$ cat config.mk
export PLATFORM = ihp-sg13g2
export DESIGN_NAME = binary_median_window_engine
export DESIGN_NICKNAME = d
export VERILOG_FILES = /design/src/rtl/binary_median_window_engine.sv
export SDC_FILE = /design/constraint.sdc
export NUM_CORES = 1
export LEC_CHECK = 0
export ABC_CLOCK_PERIOD_IN_PS = 2000
export BUFFER_PORTS_ARGS = -buffer_cell sg13g2_buf_2
export CAP_MARGIN = 20
export CORE_MARGIN = 20
export CORE_UTILIZATION = 59
export CTS_BUF_LIST = sg13g2_buf_8
export CTS_CLUSTER_SIZE = 5
export DETAILED_ROUTE_END_ITERATION = 10
export MAX_ROUTING_LAYER = Metal4
export PLACE_DENSITY = 0.84
export REMOVE_ABC_BUFFERS = 1
export SLEW_MARGIN = 40
export SYNTH_ARGS = -nofsm -noshare
export SYNTH_HDL_FRONTEND = slang
export SYNTH_SLANG_ARGS = --single-unit
export TNS_END_PERCENT = 10
$ cat constraint.sdc
create_clock -name clk -period 2 [get_ports clk]
set_clock_uncertainty 0.1 [all_clocks]
set_input_delay 0.2 -clock clk [delete_from_list [all_inputs] [get_ports clk]]
set_output_delay 0.2 -clock clk [all_outputs]
set_load 0.01 [all_outputs]
$ cat src/rtl/binary_median_window_engine.sv
// binary_median_window_engine
//   Scans a WIN x WIN window across an IMG_W x IMG_H 1-bit image held in an
//   external memory. It reads one pixel per cycle and emits one binary median
//   (1 iff ones > WIN*WIN/2) for every interior window position.
//
// Ports
//   clk            rising-edge clock
//   reset          asynchronous, active-low reset
//   start          level; launches a full-image scan when sampled in IDLE
//   init           returns DONE to IDLE; ignored elsewhere
//   xAddressOut    pixel column being read
//   yAddressOut    pixel row being read
//   rdEn           address valid this cycle
//   dataIn         pixel returned RD_LAT cycles after rdEn
//   medianDataOut  median of the last emitted window
//   medianValid    one-cycle strobe qualifying medianDataOut/outX/outY
//   outX, outY     top-left coordinate of the emitted window
//   busy           high in FETCH/DRAIN/EMIT
//   fullImageDone  high while in DONE
module binary_median_window_engine #(
  parameter int IMG_W  = 128,
  parameter int IMG_H  = 128,
  parameter int ADDR_W = 8,
  parameter int WIN    = 3,
  parameter int RD_LAT = 1
) (
  input  logic              clk,
  input  logic              reset,
  input  logic              start,
  input  logic              init,
  output logic [ADDR_W-1:0] xAddressOut,
  output logic [ADDR_W-1:0] yAddressOut,
  output logic              rdEn,
  input  logic              dataIn,
  output logic              medianDataOut,
  output logic              medianValid,
  output logic [ADDR_W-1:0] outX,
  output logic [ADDR_W-1:0] outY,
  output logic              busy,
  output logic              fullImageDone
);

  localparam int NPIX  = WIN * WIN;
  localparam int CNT_W = $clog2(WIN);
  localparam int SUM_W = $clog2(NPIX + 1);
  localparam int DRN_W = (RD_LAT > 1) ? $clog2(RD_LAT) : 1;

  localparam logic [CNT_W-1:0]  LAST_IDX = CNT_W'(WIN - 1);
  localparam logic [ADDR_W-1:0] LAST_X   = ADDR_W'(IMG_W - WIN);
  localparam logic [ADDR_W-1:0] LAST_Y   = ADDR_W'(IMG_H - WIN);
  localparam logic [SUM_W-1:0]  HALF     = SUM_W'(NPIX / 2);
  localparam logic [DRN_W-1:0]  LAST_DRN = DRN_W'(RD_LAT - 1);

  typedef enum logic [2:0] {
    IDLE,
    FETCH,
    DRAIN,
    EMIT,
    DONE
  } stateT;

  stateT             state;
  logic [ADDR_W-1:0] winX;
  logic [ADDR_W-1:0] winY;
  logic [CNT_W-1:0]  rowCnt;
  logic [CNT_W-1:0]  colCnt;
  logic [DRN_W-1:0]  drainCnt;
  logic [SUM_W-1:0]  sum;
  logic [RD_LAT-1:0] retPipe;

  // Delayed copy of rdEn; the tail marks the cycle in which dataIn is valid.
  always_ff @(posedge clk or negedge reset) begin
    if (!reset) begin
      retPipe <= '0;
    end else begin
      retPipe[0] <= rdEn;
      for (int unsigned i = 1; i < RD_LAT; i++) begin
        retPipe[i] <= retPipe[i-1];
      end
    end
  end

  // The address outputs are registered, so each transition loads the address
  // of the read issued in the following cycle rather than the current one.
  always_ff @(posedge clk or negedge reset) begin
    if (!reset) begin
      state         <= IDLE;
      winX          <= '0;
      winY          <= '0;
      rowCnt        <= '0;
      colCnt        <= '0;
      drainCnt      <= '0;
      sum           <= '0;
      xAddressOut   <= '0;
      yAddressOut   <= '0;
      rdEn          <= 1'b0;
      medianDataOut <= 1'b0;
      medianValid   <= 1'b0;
      outX          <= '0;
      outY          <= '0;
      busy          <= 1'b0;
      fullImageDone <= 1'b0;
    end else begin
      medianValid <= 1'b0;
      // Only accumulate when a read is actually returning; dataIn is a
      // don't-care otherwise.
      if (retPipe[RD_LAT-1]) begin
        sum <= sum + SUM_W'(dataIn);
      end

      case (state)
        IDLE: begin
          if (start) begin
            state       <= FETCH;
            busy        <= 1'b1;
            rdEn        <= 1'b1;
            winX        <= '0;
            winY        <= '0;
            rowCnt      <= '0;
            colCnt      <= '0;
            xAddressOut <= '0;
            yAddressOut <= '0;
            sum         <= '0;
          end
        end

        FETCH: begin
          if (rowCnt == LAST_IDX) begin
            rowCnt <= '0;
            if (colCnt == LAST_IDX) begin
              state    <= DRAIN;
              rdEn     <= 1'b0;
              colCnt   <= '0;
              drainCnt <= '0;
            end else begin
              colCnt      <= colCnt + 1'b1;
              xAddressOut <= winX + ADDR_W'(colCnt + 1'b1);
              yAddressOut <= winY;
            end
          end else begin
            rowCnt      <= rowCnt + 1'b1;
            yAddressOut <= winY + ADDR_W'(rowCnt + 1'b1);
          end
        end

        DRAIN: begin
          if (drainCnt == LAST_DRN) begin
            state <= EMIT;
          end else begin
            drainCnt <= drainCnt + 1'b1;
          end
        end

        EMIT: begin
          medianDataOut <= (sum > HALF);
          medianValid   <= 1'b1;
          outX          <= winX;
          outY          <= winY;
          if (winX == LAST_X && winY == LAST_Y) begin
            state         <= DONE;
            busy          <= 1'b0;
            fullImageDone <= 1'b1;
          end else begin
            state  <= FETCH;
            rdEn   <= 1'b1;
            sum    <= '0;
            rowCnt <= '0;
            colCnt <= '0;
            if (winX == LAST_X) begin
              winX        <= '0;
              winY        <= winY + 1'b1;
              xAddressOut <= '0;
              yAddressOut <= winY + 1'b1;
            end else begin
              winX        <= winX + 1'b1;
              xAddressOut <= winX + 1'b1;
              yAddressOut <= winY;
            end
          end
        end

        DONE: begin
          if (init) begin
            state         <= IDLE;
            fullImageDone <= 1'b0;
          end
        end

        default: begin
          state <= IDLE;
        end
      endcase
    end
  end

endmodule

==> results of run 1 <==
==> cell usage after synthesis (all sizes together) <==
master / count
a22oi: 9
and2: 7
nor2b: 8
a21oi: 16
nor3: 10
a221oi: 8
nand3b: 1
xor2: 4
or3: 2
nand2b: 11
nor2: 28
and4: 1
xnor2: 10
nand4: 11
and3: 4
buf: 17
nor4: 5
mux2: 20
nand2: 41
or2: 2
dfrbpq: 65
o21ai: 50
a21o: 8
inv: 23
nand3: 9
==> worst paths after layout <==
kind / end / from
setup / recovery: winX[5]$_DFFE_PN0P_ / winY[5]$_DFFE_PN0P_
hold / removal: state[2]$_DFFE_PN0P_ / init
setup reg to reg: winX[5]$_DFFE_PN0P_ / winY[5]$_DFFE_PN0P_
hold reg to reg: retPipe$_DFF_PN0_ / rdEn$_DFFE_PN0P_
max in group asynchronous: state[0]$_DFFE_PN0P_ / reset
min in group asynchronous: outX[6]$_DFFE_PN0P_ / reset
==> flip-flops by register name (all words and copies together) (netlist names) <==
register and flops:
outX 8, outY 8, winX 8, winY 8, xAddressOut 8, yAddressOut 8
sum 4, state 3, colCnt 2, rowCnt 2, busy 1, fullImageDone 1
medianDataOut 1, medianValid 1, rdEn 1, retPipe 1
==> critical path, cell delays in order, from the launching register on <==
cell	delay, ns
dfrbpq_1	0.24
nand4_1	0.19
nor4_1	0.34
a221oi_1	0.34
buf_1	0.17
o21ai_1	0.06
a21o_1	0.14
==> power by group through the flow <==
stage / Clock, W / Sequential [W] / Combinational (W)
2_1_floorplan: 0 / 0.00255 / 0.000797
3_3_place_gp: 0 / 0.00252 / 0.00127
3_5_place_dp: 0 / 0.00254 / 0.00131
4_1_cts: 0.00104 / 0.00252 / 0.00132
5_1_grt: 0.00110 / 0.00255 / 0.00145
6_report: 0.00103 / 0.00252 / 0.00131
==> stage by stage <==
step,power [W],setup WS (ns)
4_1_cts,0.00488,0.308
3_3_place_gp,0.00379,0.373
3_5_place_dp,0.00384,0.302
6_report,0.00486,0.293
5_1_grt,0.00510,0.147
2_1_floorplan,0.00335,-0.452
==> layer usage <==
| layer | global-route usage, % | vias to the layer above | routed length, um |
|---|---|---|---|
| Metal2 | 20.1 | 1358 | 5780 |
| Metal4 | 0 | 0 | 444 |
| Metal5 | - | - | 0 |
| Metal3 | 12.6 | 96 | 5170 |
| Metal1 | - | 1531 | - |
==> layout make-up <==
cell class / instances / area (um^2) / area share, %
clock buffer: 17 / 401 / 5.59
clock inverter: 15 / 81.6 / 1.14
inverter: 23 / 125 / 1.75
multi-input combinational: 265 / 2710 / 37.7
sequential: 65 / 3180 / 44.4
timing repair buffer: 82 / 677 / 9.43
==> kinds of logic (layout without fill, tap and decap cells) <==
logic type | count (synthesis) | count (layout) | share of synthesized area, %
AOI/OAI and AO/OA | 91 | 91 | 14.9
and+or+nand+nor | 140 | 140 | 19.8
DFF | 65 | 65 | 51.7
muxes | 20 | 20 | 5.89
xor gates and xnor gates | 14 | 14 | 3.30
buffers and inverters | 40 | 137 | 4.33
==> flow_summary.json, run 1 <==
{
  "status": "complete, but fails checks",
  "violations": "max-fanout violations",
  "crit_type": "reg -> reg",
  "fmax_mhz": 586,
  "synth_warnings": 1,
  "final_nets": 459,
  "power.switching_w": 0.00132,
  "overflow": 0,
  "hold_violations": 0,
  "grt_pass1_wl_um": 18200,
  "fin_cells": 467,
  "r2r_setup_slack_ns": 0.29,
  "holdBufCountCts": 0,
  "dpl.cell_count": 435,
  "fp-row-count": 26,
  "stdcell_area_um2": 7170,
  "clockPowerShare_pct": 21.2,
  "power.density_nw_per_um2": 678,
  "area_growth_pct": 16.5,
  "die_area_um2": 20200,
  "nFillCells": 452,
  "antenna_found_initial": 0,
  "final_util_pct": 71.7,
  "cts_tree": "built",
  "hold_depth": 2,
  "grt_max_degree": 17,
  "synth_top_area_cell": "dfrbpq_1",
  "finalMaxSlewViolations": 0,
  "p_sw_share_pct": 27.2,
  "htreeDepth": 4,
  "clockBufferDepth": 2,
  "syn_inst": 370,
  "power.internal_w": 0.00354,
  "drive_above_1_share_pct": 13.3,
  "cts_sinks": 65,
  "grt_pass1_vias": 2942,
  "start_kind": "flip-flop",
  "final_common_cell": "dfrbpq_1",
  "cts_buffers": 17,
  "yosys-top-cells-area": "dfrbpq_1, o21ai_1, mux2_1",
  "num_io_pins": 42,
  "fin_crit_sh_pct": 85.3,
  "clkTransAtPathRegs_ns": 0.03,
  "dpl_cell_area_um2": 6690,
  "drv_fanout": 1,
  "fin_tns_setup_ns": 0,
  "final-setup-viol-count": 0,
  "path_max_fanout": 7,
  "cts_resized": 0,
  "clk_latency_ns": 0.22,
  "post-cts-setup-buffers": 0,
  "period_needed_ns": 1.71,
  "ys_ff_latch": 65,
  "ant_nets": 0,
  "initial_core_util_pct": 61.6,
  "grtUsageTotal_pct": 11.1,
  "drtPass1Iterations": 4,
  "p_leak_nw": 221,
  "core_region_area_um2": 10000,
  "worst_pin_slew_ns": 0.528,
  "seqPwrFrac_pct": 51.8,
  "drc": 0,
  "comb_power_share_pct": 26.9,
  "gp_congestion": 0.595,
  "hpwl_um": 8730,
  "vias": 2985,
  "rsz0062_at_grt": "no",
  "netlist.area_leader.share_pct": 51.7,
  "n_antenna_cell": 0,
  "syn_area_per_cell_um2": 16.6,
  "yosysSeqAreaShare_pct": 51.7,
  "endpoint_kind": "flip-flop",
  "drt_first_iter_violations": 290,
  "cp.required_ns": 2.00,
  "via_per_inst": 6.39,
  "cp.arrival_ns": 1.71,
  "io_buffer_count": 41,
  "max-slew-margin-rel_pct": 79.0,
  "wl_per_cell_um": 24.4,
  "ir_worst_vdd_v": 0.00924,
  "synth_area_um2": 6160,
  "die_y_um": 142,
  "cap_violations": 0,
  "ctsRootBufferMaster": "buf_8",
  "final_cell_mix": "dfrbpq_1, o21ai_1, buf_2",
  "fp.dieW_um": 142,
  "reg2reg_depth": 6,
  "hold_ws_ns": 0.0311,
  "tap_cells": 0,
  "post_synth_num_cell_types": 30,
  "holdCritPathClass": "in -> reg",
  "wl_um": 11400
}
(Power assumes the default switching activity.)
==> run 2, diff against run 1 <==
--- a/config.mk
+++ b/config.mk
@@ -5,16 +5,17 @@
 export SDC_FILE = /design/constraint.sdc
 export NUM_CORES = 1
 export LEC_CHECK = 0
+export ABC_AREA = 1
 export ABC_CLOCK_PERIOD_IN_PS = 2000
 export BUFFER_PORTS_ARGS = -buffer_cell sg13g2_buf_2
 export CAP_MARGIN = 20
 export CORE_MARGIN = 20
-export CORE_UTILIZATION = 59
+export CORE_UTILIZATION = 28
 export CTS_BUF_LIST = sg13g2_buf_8
 export CTS_CLUSTER_SIZE = 5
 export DETAILED_ROUTE_END_ITERATION = 10
 export MAX_ROUTING_LAYER = Metal4
-export PLACE_DENSITY = 0.84
+export PLACE_DENSITY = 0.46
 export REMOVE_ABC_BUFFERS = 1
 export SLEW_MARGIN = 40
 export SYNTH_ARGS = -nofsm -noshare
==> flow_summary.json, run 2 <==
{
  "stdcell_area_um2": 6880,
  "synthSimpleGateAreaFrac_pct": 26.5,
  "holdCritPathClass": "in -> reg",
  "multi_input_area_um2": 2340,
  "status": "complete, but fails checks",
  "max-slew-margin-rel_pct": 85.7,
  "cts_tree": "built",
  "grt_pass1_wl_um": 19400,
  "synth_comb_area_leader": "simple AND/OR/NAND/NOR gates",
  "synth_warnings": 1,
  "io_buffer_count": 41,
  "yosysSeqAreaShare_pct": 53.8,
  "start_kind": "flip-flop",
  "finalMaxSlewViolations": 0,
  "cp_slowest_cell": "dfrbpq_1",
  "p_leak_nw": 855,
  "overflow": 0,
  "synth_top_flop_cell": "dfrbpq_1",
  "grt_pass1_vias": 3083,
  "synthMuxAreaShare_pct": 0,
  "synth_top_area_cell": "dfrbpq_1",
  "ir_worst_vdd_v": 0.00469,
  "dpl_cell_area_um2": 6400,
  "synth-compound-area-share_pct": 12.1,
  "power.density_nw_per_um2": 709,
  "dpl.cell_count": 463,
  "fp.dieW_um": 185,
  "endpoint_kind": "flip-flop",
  "synthXorXnorAreaFrac_pct": 0.982,
  "netlist.area_leader.share_pct": 53.8,
  "cap_violations": 0,
  "final_util_pct": 34.0,
  "post-cts-setup-buffers": 0,
  "seq_area_um2": 3180,
  "via_per_inst": 5.77,
  "final_cell_mix": "nand2_1, dfrbpq_1, inv_1",
  "tap_cells": 0,
  "cp.arrival_ns": 1.65,
  "path_cells": "inv_1 > nor3_1 > nand2_1 > nor2_2 > nand2_2 > nand3_1 > nor2b_2 > buf_1 > o21ai_1",
  "path_max_fanout": 7,
  "drive_above_1_share_pct": 14.1,
  "period_needed_ns": 1.66,
  "initial_core_util_pct": 29.2,
  "cts_sinks": 65,
  "grt_max_degree": 17,
  "syn_inst": 400,
  "violations": "max-fanout violations",
  "fmax_mhz": 602,
  "htreeDepth": 4,
  "grtUsageTotal_pct": 6.99,
  "crit_type": "reg -> reg",
  "final_nets": 487,
  "num_io_pins": 42,
  "core_region_area_um2": 20300,
  "final_common_cell": "nand2_1",
  "clockBufferDepth": 2,
  "wl_um": 11900,
  "drc": 0,
  "die_y_um": 185,
  "area_growth_pct": 16.4,
  "hold_violations": 0,
  "drtPass1Iterations": 4,
  "final-setup-viol-count": 0,
  "ctsRootBufferMaster": "buf_8",
  "fin_crit_sh_pct": 83.1,
  "antenna_found_initial": 0,
  "syn_area_per_cell_um2": 14.8,
  "nFillCells": 1393,
  "yosys-top-cells-area": "dfrbpq_1, nand2_1, nor2_1",
  "gp_congestion": 0.595,
  "synth_area_um2": 5910,
  "yosysMostFrequentCell": "nand2_1",
  "power_w": 0.00488,
  "hold_ws_ns": 0.0276,
  "clkTransAtPathRegs_ns": 0.03,
  "drt_first_iter_violations": 101,
  "cts_buffers": 17,
  "fin_cells": 495,
  "die_area_um2": 34400,
  "hpwl_um": 9060,
  "cp.required_ns": 1.99,
  "worst_pin_slew_ns": 0.359,
  "slowest_delay_ns": 0.24,
  "clk_latency_ns": 0.23,
  "wl_per_cell_um": 23.9,
  "fp-row-count": 37,
  "ant_nets": 0,
  "synthTopCellsByCount": "nand2_1, dfrbpq_1, nor2_1",
  "vias": 2858,
  "holdBufCountCts": 0,
  "rsz0062_at_grt": "no",
  "post_synth_num_cell_types": 25,
  "cts_resized": 0,
  "drv_fanout": 1,
  "ys_ff_latch": 65,
  "n_antenna_cell": 0
}
-- run 2: cell types whose count changed in the layout (fill, tap and decap cells not counted), moves of 6 or more --
cell      change
a21o_1        -6
a21oi_1      +30
a221oi_1      -8
buf_1         -7
inv_1        +22
mux2_1       -20
nand2_1      +28
nand3_1      +22
nand4_1       -9
nor2_1       +30
nor2b_1       -6
o21ai_1      -24
xnor2_1       -8
-- run 2: cell type report --
| type | instances | area share, % |
|---|---|---|
| sequential | 65 | 46.3 |
| multi-input combinational | 276 | 34.0 |
| timing repair buffer | 74 | 8.88 |
| clock buffer | 17 | 5.82 |
| inverter | 48 | 3.87 |
| clock inverter | 15 | 1.19 |
-- run 2: logic make-up (layout without fill, tap and decap cells) --
logic type                Yosys count  in the layout
buffers and inverters              59            154
and+or+nand+nor                   195            195
AOI/OAI and AO/OA                  77             77
DFF                                65             65
xor gates and xnor gates            4              4
-- run 2: metal layers --
metal | wire length [um] | GRT usage (%) | vias up
Metal3 | 5450 | 8.43 | 34
Metal2 | 6260 | 12.1 | 1292
Metal5 | 0 | - | -
Metal4 | 144 | 0 | 0
Metal1 | - | - | 1532
-- run 2: report_power, final --
part	internal [W]	total, W	switching [W]
combinational	0.000509	0.00126	0.000752
clock	0.000640	0.00103	0.000389
sequential	0.00239	0.00259	0.000198
total	0.00354	0.00488	0.00134
-- run 2: path summary, 6_finish.rpt --
| path | slack (ns) | from | to | cells past startpoint |
|---|---|---|---|---|
| worst max register to register | 0.34 | winY[2]$_DFFE_PN0P_ | xAddressOut[4]$_DFFE_PN0P_ | 9 |
| max in group asynchronous | 1.17 | reset | rdEn$_DFFE_PN0P_ | 3 |
| worst min register to register | 0.13 | rdEn$_DFFE_PN0P_ | retPipe$_DFF_PN0_ | 0 |
| min in group asynchronous | 0.09 | reset | outY[2]$_DFFE_PN0P_ | 1 |
| worst max-delay path | 0.34 | winY[2]$_DFFE_PN0P_ | xAddressOut[4]$_DFFE_PN0P_ | 9 |
| worst min-delay path | 0.03 | init | fullImageDone$_DFFE_PN0P_ | 2 |
-- run 2: worst max-delay path, delay by kind of cell, from the launching register on --
kind                   cells  cell delay [ns]
AND/OR/NAND/NOR            6             0.84
buffers and inverters      2             0.24
flip-flops                 1             0.24
AO/OA/AOI/OAI              1             0.11
-- run 2: per-stage QoR --
| stage | setup TNS (ns) | worst slack, ns |
|---|---|---|
| 3_5_place_dp | 0 | 0.361 |
| 2_1_floorplan | -3.86 | -0.161 |
| 4_1_cts | 0 | 0.321 |
| 5_1_grt | 0 | 0.150 |
| 6_report | 0 | 0.338 |
| 3_3_place_gp | 0 | 0.420 |
==> run 3, diff against run 2 <==
--- a/config.mk
+++ b/config.mk
@@ -6,7 +6,7 @@
 export NUM_CORES = 1
 export LEC_CHECK = 0
 export ABC_AREA = 1
-export ABC_CLOCK_PERIOD_IN_PS = 2000
+export ABC_CLOCK_PERIOD_IN_PS = 1450
 export BUFFER_PORTS_ARGS = -buffer_cell sg13g2_buf_2
 export CAP_MARGIN = 20
 export CORE_MARGIN = 20
@@ -15,7 +15,7 @@
 export CTS_CLUSTER_SIZE = 5
 export DETAILED_ROUTE_END_ITERATION = 10
 export MAX_ROUTING_LAYER = Metal4
-export PLACE_DENSITY = 0.46
+export PLACE_DENSITY = 0.47
 export REMOVE_ABC_BUFFERS = 1
 export SLEW_MARGIN = 40
 export SYNTH_ARGS = -nofsm -noshare
==> constraint.sdc (replaced) <==
create_clock -name clk -period 1.45 [get_ports clk]
set_clock_uncertainty 0.1 [all_clocks]
set_input_delay 0.145 -clock clk [delete_from_list [all_inputs] [get_ports clk]]
set_output_delay 0.145 -clock clk [all_outputs]
set_load 0.01 [all_outputs]
==> flow_summary.json, run 3 (synthesis results as in run 2) <==
{
  "htreeDepth": 4,
  "fp.dieW_um": 185,
  "tap_cells": 0,
  "holdCritPathClass": "in -> reg",
  "p_leak_nw": 839,
  "seqPwrFrac_pct": 51.2,
  "power.internal_w": 0.00500,
  "start_kind": "flip-flop",
  "p_sw_share_pct": 27.2,
  "fin_crit_sh_pct": 90.5,
  "vias": 2876,
  "die_area_um2": 34400,
  "ir_worst_vdd_v": 0.00656,
  "drv_fanout": 1,
  "via_per_inst": 5.46,
  "wl_um": 11600,
  "setup_ws_ns": 0.138,
  "reg2reg_depth": 11,
  "endpoint_kind": "flip-flop",
  "drc": 0,
  "dpl.cell_count": 489,
  "dpl_cell_area_um2": 6640,
  "final_util_pct": 35.7,
  "cp.arrival_ns": 1.31,
  "cts_sinks": 65,
  "metal4_usage_pct": 0,
  "top_usage_layer": "Metal2",
  "drive_above_1_share_pct": 17.3,
  "cts_buffers": 17,
  "grt_pass1_wl_um": 18700,
  "status": "complete, but fails checks",
  "metal2_usage_pct": 11.4,
  "clockPowerShare_pct": 20.9,
  "hold_start": "dataIn",
  "fmax_mhz": 762,
  "gp_congestion": 0.606,
  "fin_cells": 527,
  "clkTransAtPathRegs_ns": 0.03,
  "hold_violations": 0,
  "worst_pin_slew_ns": 0.248,
  "clk_latency_ns": 0.23,
  "final_cell_mix": "nand2_1, dfrbpq_1, inv_1",
  "finalMaxSlewViolations": 0,
  "final-setup-viol-count": 0,
  "grt_max_degree": 17,
  "hold_ws_ns": 0.0288,
  "post-place-ws_ns": 0.0749,
  "die_y_um": 185,
  "r2r_setup_slack_ns": 0.14,
  "clockBufferDepth": 2,
  "hold_depth": 3,
  "metal3_usage_pct": 8.31,
  "power.switching_w": 0.00187,
  "crit_type": "reg -> reg",
  "stdcell_area_um2": 7230,
  "rsz0062_at_grt": "no",
  "drt_first_iter_violations": 85,
  "fp-row-count": 37,
  "ctsRootBufferMaster": "buf_8",
  "n_antenna_cell": 0,
  "num_io_pins": 42,
  "antenna_found_initial": 0,
  "timing.rr.end": "xAddressOut[1]$_DFFE_PN0P_",
  "wl_per_cell_um": 22.0,
  "cp.required_ns": 1.45,
  "cap_violations": 0,
  "nFillCells": 1364,
  "hpwl_um": 9040,
  "comb_power_share_pct": 27.9,
  "initial_core_util_pct": 29.2,
  "path_max_fanout": 5,
  "ant_nets": 0,
  "grtUsageTotal_pct": 6.72,
  "core_region_area_um2": 20300,
  "io_buffer_count": 41,
  "area_growth_pct": 22.3,
  "reg2reg_from": "winY[3]$_DFFE_PN0P_",
  "power.density_nw_per_um2": 950,
  "drtPass1Iterations": 4,
  "overflow": 0,
  "min_to": "sum[0]$_DFF_PN0_",
  "violations": "max-fanout violations",
  "final_common_cell": "nand2_1",
  "cts_tree": "built",
  "max-slew-margin-rel_pct": 90.1,
  "period_needed_ns": 1.31,
  "grt_pass1_vias": 3110,
  "final_nets": 519
}
## run 3: changes by cell type in the layout (fill, tap and decap cells not counted), sizes merged
cell,delta
buf,+31
dlygate4sd3,+1
## run 3: layout make-up
| class | instances | area [um^2] | share of cell area, % |
|---|---|---|---|
| Sequential cell | 65 | 3190 | 44.1 |
| Clock inverter | 15 | 81.6 | 1.13 |
| Timing Repair Buffer | 106 | 929 | 12.8 |
| Inverter | 48 | 267 | 3.69 |
| Clock buffer | 17 | 401 | 5.54 |
| Multi-Input combinational cell | 276 | 2370 | 32.7 |
## run 3: how the worst max path moves through the flow
stage / startpoint / end / slack [ns] / cells after the start
final: winY[3]$_DFFE_PN0P_ / xAddressOut[1]$_DFFE_PN0P_ / 0.14 / 11
after global routing: winX[7]$_DFFE_PN0P_ / winY[4]$_DFFE_PN0P_ / 0.0007 / 12
after CTS: state[1]$_DFFE_PN0P_ / yAddressOut[0]$_DFFE_PN0P_ / 0.04 / 8
after detailed placement: winY[3]$_DFFE_PN0P_ / winX[1]$_DFFE_PN0P_ / 0.07 / 9
after global placement: state[1]$_DFFE_PN0P_ / yAddressOut[0]$_DFFE_PN0P_ / 0.04 / 8
after floorplan: state[1]$_DFFE_PN0P_ / xAddressOut[5]$_DFFE_PN0P_ / -0.71 / 10
## run 3: stage by stage
stage,TNS [ns],total power (W)
floorplan,-28.41,0.00459
global placement,0,0.00544
detailed placement,0,0.00544
CTS,0,0.00692
global route,0,0.00733
finish,0,0.00687
## run 3: power by group through the flow
stage | combinational (W) | sequential [W] | clock [W]
final | 0.00191 | 0.00352 | 0.00144
after global routing | 0.00221 | 0.00357 | 0.00155
after CTS | 0.00192 | 0.00353 | 0.00147
after detailed placement | 0.00190 | 0.00355 | 0
after global placement | 0.00190 | 0.00354 | 0
after floorplan | 0.000972 | 0.00362 | 0
## run 3: critical path, stage by stage, from the launching register on
cell and delay [ns]:
dfrbpq_1 0.23, nand2_2 0.11, nor3_2 0.11, nand2_1 0.08, nor2_2 0.08, nand2_2 0.09
nand3_1 0.08, nor2b_2 0.05, buf_8 0.08, buf_2 0.09, nor2_1 0.06, a21oi_1 0.04
## run 3: metal layers
metal   routed length, um  vias to the layer above
Metal5                  0                        -
Metal4                 26                        0
Metal3               5420                       12
Metal2               6150                     1271
Metal1                  -                     1593
## run 3: what timing repair did
item,4_1_cts,5_1_grt
hold buffers,1,0
hold endpoints to repair,1,0
resized for setup,0,9
setup buffers,0,5
setup endpoints to repair,0,42
